===== src/rtl/vote_collector_pkg.sv =====
// Shared encodings and widths for the ballot collector in front of the 5-input majority voter.
package vote_collector_pkg;

   typedef enum logic [1:0] {
      ST_IDLE    = 2'd0,
      ST_COLLECT = 2'd1,
      ST_EVAL    = 2'd2,
      ST_DONE    = 2'd3
   } state_t;

   localparam int NUM_VOTERS = 5;
   localparam int ID_W       = 3;
   localparam int CNT_W      = 16;

endpackage


===== src/rtl/vote_collector_timer.sv =====
// Collection-window counter: clears on a new election, counts while enabled and flags the last allowed cycle.
module vote_timer #(
   parameter int TIMEOUT = 64
) (
   input  logic clk,
   input  logic reset,
   input  logic clr,
   input  logic en,
   output logic tc
);
   import vote_collector_pkg::*;

   localparam logic [CNT_W-1:0] LAST = CNT_W'(TIMEOUT - 1);

   logic [CNT_W-1:0] count_q;
   logic [CNT_W-1:0] count_d;

   // Holds at the terminal value rather than wrapping, so tc can never re-fire spuriously.
   always_comb begin
      count_d = count_q;
      if (clr) begin
         count_d = '0;
      end else if (en && (count_q != LAST)) begin
         count_d = count_q + CNT_W'(1);
      end
   end

   always_ff @(posedge clk) begin
      if (reset) begin
         count_q <= '0;
      end else begin
         count_q <= count_d;
      end
   end

   assign tc = (count_q == LAST);

endmodule


===== src/rtl/vote_collector.sv =====
// Gathers one ballot per voter, drives the external majority voter with the vote word and latches its verdict.
module vote_collector #(
   parameter int TIMEOUT    = 64,
   parameter int NUM_VOTERS = 5
) (
   input  logic                  clk,
   input  logic                  reset,
   input  logic                  start,
   input  logic                  ballot_valid,
   output logic                  ballot_ready,
   input  logic [2:0]            voter_id,
   input  logic                  ballot,
   output logic [NUM_VOTERS-1:0] vote,
   input  logic                  majority_in,
   output logic                  result_valid,
   input  logic                  result_ack,
   output logic                  decision,
   output logic [2:0]            yes_count,
   output logic                  timed_out,
   output logic                  dup_err,
   output logic                  id_err
);
   import vote_collector_pkg::*;

   if (NUM_VOTERS != 5) begin : g_bad_num_voters
      $error("vote_collector: NUM_VOTERS must be 5");
   end
   if ((TIMEOUT < 1) || (TIMEOUT > 65535)) begin : g_bad_timeout
      $error("vote_collector: TIMEOUT must be in 1..65535");
   end

   state_t                state_q, state_d;
   logic [NUM_VOTERS-1:0] vote_q, vote_d;
   logic [NUM_VOTERS-1:0] rcv_q, rcv_d;
   logic                  ready_q, ready_d;
   logic                  valid_q, valid_d;
   logic                  dec_q, dec_d;
   logic [2:0]            yes_q, yes_d;
   logic                  to_q, to_d;
   logic                  dup_q, dup_d;
   logic                  id_q, id_d;
   logic [2:0]            ones;
   logic                  timer_clr;
   logic                  timer_en;
   logic                  timer_tc;

   vote_timer #(
      .TIMEOUT (TIMEOUT)
   ) u_timer (
      .clk   (clk),
      .reset (reset),
      .clr   (timer_clr),
      .en    (timer_en),
      .tc    (timer_tc)
   );

   always_comb begin
      ones = '0;
      for (int i = 0; i < NUM_VOTERS; i++) begin
         ones = ones + 3'(vote_q[i]);
      end
   end

   always_comb begin
      state_d   = state_q;
      vote_d    = vote_q;
      rcv_d     = rcv_q;
      ready_d   = ready_q;
      valid_d   = valid_q;
      dec_d     = dec_q;
      yes_d     = yes_q;
      to_d      = to_q;
      dup_d     = dup_q;
      id_d      = id_q;
      timer_clr = 1'b0;
      timer_en  = 1'b0;

      case (state_q)
         ST_IDLE: begin
            if (start) begin
               vote_d    = '0;
               rcv_d     = '0;
               to_d      = 1'b0;
               dup_d     = 1'b0;
               id_d      = 1'b0;
               timer_clr = 1'b1;
               ready_d   = 1'b1;
               state_d   = ST_COLLECT;
            end
         end
         ST_COLLECT: begin
            timer_en = 1'b1;
            if (ballot_valid && ready_q) begin
               if (voter_id >= 3'(NUM_VOTERS)) begin
                  id_d = 1'b1;
               end else begin
                  for (int i = 0; i < NUM_VOTERS; i++) begin
                     if (voter_id == 3'(i)) begin
                        if (rcv_q[i]) begin
                           dup_d = 1'b1;
                        end else begin
                           vote_d[i] = ballot;
                           rcv_d[i]  = 1'b1;
                        end
                     end
                  end
               end
            end
            // A ballot that completes the roll on the timeout cycle still counts as a full election.
            if (&rcv_d) begin
               ready_d = 1'b0;
               state_d = ST_EVAL;
            end else if (timer_tc) begin
               to_d    = 1'b1;
               ready_d = 1'b0;
               state_d = ST_EVAL;
            end
         end
         ST_EVAL: begin
            dec_d   = majority_in;
            yes_d   = ones;
            valid_d = 1'b1;
            state_d = ST_DONE;
         end
         ST_DONE: begin
            if (result_ack) begin
               valid_d = 1'b0;
               state_d = ST_IDLE;
            end
         end
         default: begin
            state_d = ST_IDLE;
         end
      endcase
   end

   always_ff @(posedge clk) begin
      if (reset) begin
         state_q <= ST_IDLE;
         vote_q  <= '0;
         rcv_q   <= '0;
         ready_q <= 1'b0;
         valid_q <= 1'b0;
         dec_q   <= 1'b0;
         yes_q   <= '0;
         to_q    <= 1'b0;
         dup_q   <= 1'b0;
         id_q    <= 1'b0;
      end else begin
         state_q <= state_d;
         vote_q  <= vote_d;
         rcv_q   <= rcv_d;
         ready_q <= ready_d;
         valid_q <= valid_d;
         dec_q   <= dec_d;
         yes_q   <= yes_d;
         to_q    <= to_d;
         dup_q   <= dup_d;
         id_q    <= id_d;
      end
   end

   assign ballot_ready = ready_q;
   assign vote         = vote_q;
   assign result_valid = valid_q;
   assign decision     = dec_q;
   assign yes_count    = yes_q;
   assign timed_out    = to_q;
   assign dup_err      = dup_q;
   assign id_err       = id_q;

endmodule

===== config.mk =====
export PLATFORM = ihp-sg13g2
export DESIGN_NAME = vote_collector
export DESIGN_NICKNAME = d
export VERILOG_FILES = /design/src/rtl/vote_collector_pkg.sv /design/src/rtl/vote_collector_timer.sv /design/src/rtl/vote_collector.sv
export SDC_FILE = /design/constraint.sdc
export NUM_CORES = 1
export LEC_CHECK = 0
export ABC_CLOCK_PERIOD_IN_PS = 1500
export BUFFER_PORTS_ARGS = -buffer_cell sg13g2_buf_1
export CAP_MARGIN = 20
export CELL_PAD_IN_SITES_DETAIL_PLACEMENT = 0
export CELL_PAD_IN_SITES_GLOBAL_PLACEMENT = 1
export CORE_UTILIZATION = 46
export DETAILED_ROUTE_END_ITERATION = 8
export HOLD_SLACK_MARGIN = 0.08
export PLACE_DENSITY = 0.92
export SYNTH_ARGS = -nofsm -noshare
export SYNTH_HDL_FRONTEND = slang
export SYNTH_SLANG_ARGS = --single-unit

===== constraint.sdc =====
create_clock -name clk -period 1.5 [get_ports clk]
set_input_delay 0.3 -clock clk [delete_from_list [all_inputs] [get_ports clk]]
set_output_delay 0.3 -clock clk [all_outputs]
set_load 0.01 [all_outputs]

== Word-level counts from Yosys, hierarchy flattened ==
Index checks and enable logic that the tools add are counted.

* $add $sub $neg: 5
* Multiply operators: 0
* Divide/modulo/power cells: 0
* Order comparisons: 1
* Eq/ne operators: 27
* Shift operators: 0
* Multiplexer cells: 60
* Bitwise logic cells: 0
* Reduce and logical (&&, ||, !) cells: 20

{| class="wikitable"
|+ Operators by type and width
! operator !! number
|-
| 2-to-1 mux 1 bit || 42
|-
| != test 2 bit (second input constant) || 17
|-
| 2-to-1 mux 5 bit || 6
|-
| AND reduction 6 bit || 5
|-
| case mux 5 bit (2 select lines) || 2
|-
| adder 16 x 1 -> 16 bit (second input constant) || 1
|-
| equality test 16 x 6 -> 1 bit (second input constant) || 1
|-
| != test 16 x 6 -> 1 bit (second input constant) || 1
|-
| AND reduction 4 bit || 3
|-
| case mux 1 bit (2 select lines) || 5
|-
| 2-to-1 mux 2 bit || 4
|-
| case mux 2 bit (4 select lines) || 1
|-
| adder 3 x 1 -> 3 bit || 2
|-
| equality test 3 x 2 -> 1 bit (second input constant) || 2
|-
| AND reduction 3 bit || 2
|-
| AND reduction 5 bit || 1
|-
| equality test 2 bit (second input constant) || 2
|-
| AND reduction 2 bit || 2
|-
| nonzero test 2 bit || 2
|-
| adder 2 x 1 -> 3 bit || 1
|-
| equality test 3 x 1 -> 1 bit (second input constant) || 1
|-
| equality test 3 bit (second input constant) || 1
|-
| >= comparator 3 bit (second input constant) || 1
|-
| logical NOT 3 bit || 1
|-
| other kinds (6) || 7
|}

* Flip-flop bits (word level): 37
* Bits in latches: 0
* Memory bits (writable): 0
* Memory bits (read-only): 0
* Input bits: 10
* Output and inout bits: 14
* Word-level logic and storage cells: 128
* Memories: 0

== Depth between registers and ports, before layout ==
* Word-level depth: 16
* Depth in mapped cells: 7
* Depth with buffers taken out: 5

== By module ==
A second synthesis with hierarchy kept.

* Cell total of the unflattened synthesis: 255
* Area total of the unflattened synthesis: 3933.5 um^2

{| class="wikitable"
|+ By module, submodules not included
! module !! instances !! cells an instance !! area an instance (um^2) !! seq. area each (um^2)
|-
| vote_collector || 1 || 168 || 2436.6 || 1028.8
|-
| vote_timer || 1 || 87 || 1496.9 || 783.8
|}

== Worst setup path before layout ==
No wires, ideal clock.

* Path type: reg2reg
* Start point: reg u_timer.count_q[1]
* End point: reg u_timer.count_q[14]
* Setup time: 121 ps
* Data arrival time: 1029 ps
* Required time: 1379 ps
* Slack: 350 ps
* Cell stages (with the launch flop): 6
* Path buffers: 0
* Clock period less this slack: 1150 ps
* Path through: dfrbpq_1 -> nand4_1 -> nor4_2 -> nand4_1 -> xor2_1 -> nor2_2

* Cells in the longest elaborated chain, start to end: 2
* Elaborated cells between the ends (all ways): 3
* Classes of those cells: add/sub: 1; eq/ne: 1; reduce/logical: 1

{| class="wikitable"
|+ Ends and longest elaborated chain
! what !! RTL line !! RTL
|-
| start: declaration || vote_collector_timer.sv:15 || <nowiki>logic [CNT_W-1:0] count_q;</nowiki>
|-
| start signal: assignment || vote_collector_timer.sv:32 || <nowiki>count_q <= count_d;</nowiki>
|-
| branches (longest 2 deep; another with adder 16 x 1 -> 16 bit) || - ||
|}

Several ways; the timed one is not identified.
A chain may end at the register's enable or synchronous reset.

== Worst setup path after layout ==
* Start point: reg u_timer.count_q[6]
* End point: reg u_timer.count_q[1]

* Cells in the longest elaborated chain, start to end: 2

{| class="wikitable"
|+ Ends and longest elaborated chain
! what !! RTL line !! RTL
|-
| != test 16 x 6 -> 1 bit || vote_collector_timer.sv:23 || <nowiki>end else if (en && (count_q != LAST)) begin</nowiki>
|-
| logical AND 1 bit || vote_collector_timer.sv:23 ||
|}

Every way passes these cells.

==> flow_metrics.env <==
export IMPL_numCtsBuffers=9
export IMPL_ios=24
export IMPL_fin_skew_ns=0.00529
export IMPL_synthMuxAreaShare=0.00479
export IMPL_hp_class="in2reg"
export IMPL_dpl_hpwl_um=5080
export IMPL_cts_tree="done"
export IMPL_tightest_slew_ns=0.302
export IMPL_antenna_found_initial=0
export IMPL_cts_hold_buf=0
export IMPL_synthDistinctLibCells=32
export IMPL_clk_pin_slew_ns=0.04
export IMPL_period_needed_ns=1.27
export IMPL_die_x_um=126
export IMPL_yosys_area_share_simple=0.270
export IMPL_ys_dominant_reg_cell="dfrbpq_1"
export IMPL_arrival_ns=1.38
export IMPL_grt_use_total=0.0627
export IMPL_cap_violations=0
export IMPL_start_util=0.483
export IMPL_syn_area_mm2=0.00379
export IMPL_synth_seq_cells=37
export IMPL_rows=23
export IMPL_htree_levels=3
export IMPL_totalPowerFinal_uw=2400
export IMPL_wl_metal4_um=144
export IMPL_post_cts_repair_setup_buffers=0
export IMPL_drtPass1Iterations=4
export IMPL_drv_fanout=0
export IMPL_max_freq_mhz=786
export IMPL_drtIter0Drc=67
export IMPL_ant_nets=0
export IMPL_grt_ovfl_total=0
export IMPL_outcome="finished clean"
export IMPL_synth_xor_area_frac=0.0536
export IMPL_globalplace_congestion=0.493
export IMPL_slew_viol_final=0
export IMPL_syn_to_final_growth_pct=16.0
export IMPL_yosysWarningCount=1
export IMPL_wl_metal2_um=3480
export IMPL_end_kind="flip-flop"
export IMPL_numPortBuffers=23
export IMPL_crit_required_ns=1.61
export IMPL_taps=0
export IMPL_finalHoldViolations=0
export IMPL_leakage_uw=0.227
export IMPL_power_density_mw_per_mm2=545
export IMPL_cts_buffer_depth=2
export IMPL_num_antenna_cells=0
export IMPL_layout_drive_gt1_share=0.0462
export IMPL_via_count=1819
export IMPL_critPathKind="reg2reg"
export IMPL_post_drt_wl_per_cell_um=20.2
export IMPL_fin_tns_setup_ns=0
export IMPL_post_route_drc_count=0
export IMPL_relSlewSlack=0.880
export IMPL_finalNetCount=334
export IMPL_via_per_inst=5.60
export IMPL_synth_comb_area_leader="simple AND/OR/NAND/NOR gates"
export IMPL_nFillCells=455
export IMPL_syn_avg_cell_area_um2=15.2
export IMPL_drt_wl_total_um=6570
export IMPL_min_period_over_period=0.848
export IMPL_cts_resized=0
export IMPL_finalSetupViolations=0
export IMPL_rsz0062_at_grt="false"
export IMPL_clock_sinks=37
export IMPL_fp_dieArea_mm2=0.0158
export IMPL_irDropWorstVdd_mv=9.57
export IMPL_clk_latency_ns=0.23
export IMPL_grt_pass1_wl_um=11000
export IMPL_wl_metal3_um=2950
export IMPL_synth_compound_area_frac=0.153
export IMPL_cp_start_kind="flip-flop"
export IMPL_r2r_slack_ns=0.23
export IMPL_cts_root_buffer="buf_4"
export IMPL_yosysSeqAreaShare=0.478
export IMPL_topRoutingLayerUsed="Metal4"
export IMPL_crit_fanout=7
export IMPL_grt_pass1_vias=1883
export IMPL_netlist_instances=249
export IMPL_die_height_um=126
export IMPL_coreArea_mm2=0.00785
export IMPL_grt_start_max_net_pins=9
-- report_power, final --
part	switching [uW]	internal, uW	total (uW)
combinational	301	143	445
sequential	50.6	1450	1500
clock	231	226	456
-- synth_stat cells, types with 2 or more instances --
cell type	count	area, um^2
dfrbpq_1	37	1810
nor2_1	29	210
o21ai_1	29	263
a21oi_1	27	245
nand2_1	22	160
inv_1	13	70.8
nand3_1	10	90.7
buf_1	8	58.1
nand2b_1	8	72.6
nor3_1	8	72.6
xnor2_1	7	102
xor2_1	7	102
nand4_1	5	54.4
nor4_1	5	54.4
and3_1	4	50.8
nand3b_1	4	50.8
or3_1	4	50.8
a21o_1	3	38.1
a22oi_1	3	32.5
and4_1	2	29.0
buf_2	2	18.1
nor2_2	2	21.8
-- layout by cell type (no fill, tap or decap), drive strengths merged, types with 5 or more instances in the layout --
cell type and instances:
a21oi 27, buf 47, dfrbpq 37, inv 16
nand2 22, nand2b 9, nand3 10, nand4 5
nor2 31, nor3 8, nor4 6, o21ai 29
or3 5, tiehi 37, xnor2 7, xor2 7
-- path summary, 6_finish.rpt --
| kind | to | startpoint | cells past startpoint |
|---|---|---|---|
| min reg2reg | id_err | id_err | 2 |
| max | u_timer.count_q[1] | u_timer.count_q[6] | 6 |
| max reg2reg | u_timer.count_q[1] | u_timer.count_q[6] | 6 |
| min | decision | majority_in | 3 |
-- worst max-delay path: stages (launching register included) --
cell,delay (ns)
dfrbpq_1,0.22
nor4_1,0.17
nand3_1,0.15
o21ai_1,0.23
buf_1,0.21
or3_2,0.13
a21oi_1,0.06
-- registers in the layout, summed over array words and instances, names as in the netlist --
signal,flops
decision,1
result_valid,1
id_err,1
dup_err,1
state_q,2
vote,5
rcv_q,5
yes_count,3
u_timer.count_q,16
timed_out,1
ballot_ready,1
-- layout make-up --
cell class / instances / area (um^2) / area share
clock buffer: 9 / 131 / 0.0297
clock inverter: 3 / 16.3 / 0.00371
inverter: 13 / 70.8 / 0.0161
multi-input combinational: 188 / 1820 / 0.414
sequential: 37 / 1810 / 0.412
tie: 37 / 269 / 0.0611
timing repair buffer: 38 / 276 / 0.0627
-- cell families after synthesis --
kind of cell | count (synthesis)
buf+inv | 23
simple gates | 111
xor+xnor | 14
other cells | 1
mux | 1
flops | 37
compound gates | 62
-- routing by layer --
metal | global-route usage | vias up
Metal2 | 0.161 | 791
Metal3 | 0.0976 | 24
Metal4 | 0.000604 | 0
Metal1 | - | 1004
Metal5 | 0 | -
-- stage by stage --
| stage | worst slack (ns) | area (um^2) | util | cells | hold slack (ns) |
|---|---|---|---|---|---|
| 3_5_place_dp | 0.193 | 4250 | 0.542 | 313 | 0.291 |
| 5_1_grt | 0.109 | 4400 | 0.560 | 325 | 0.237 |
| 6_report | 0.227 | 4400 | 0.560 | 325 | 0.245 |
| 2_1_floorplan | 0.350 | 4050 | - | 285 | 0.287 |
| 4_1_cts | 0.231 | 4400 | 0.560 | 325 | 0.236 |
| 3_3_place_gp | 0.202 | 4250 | 0.542 | 313 | 0.282 |
No activity file was read; power rests on OpenSTA's default activity.
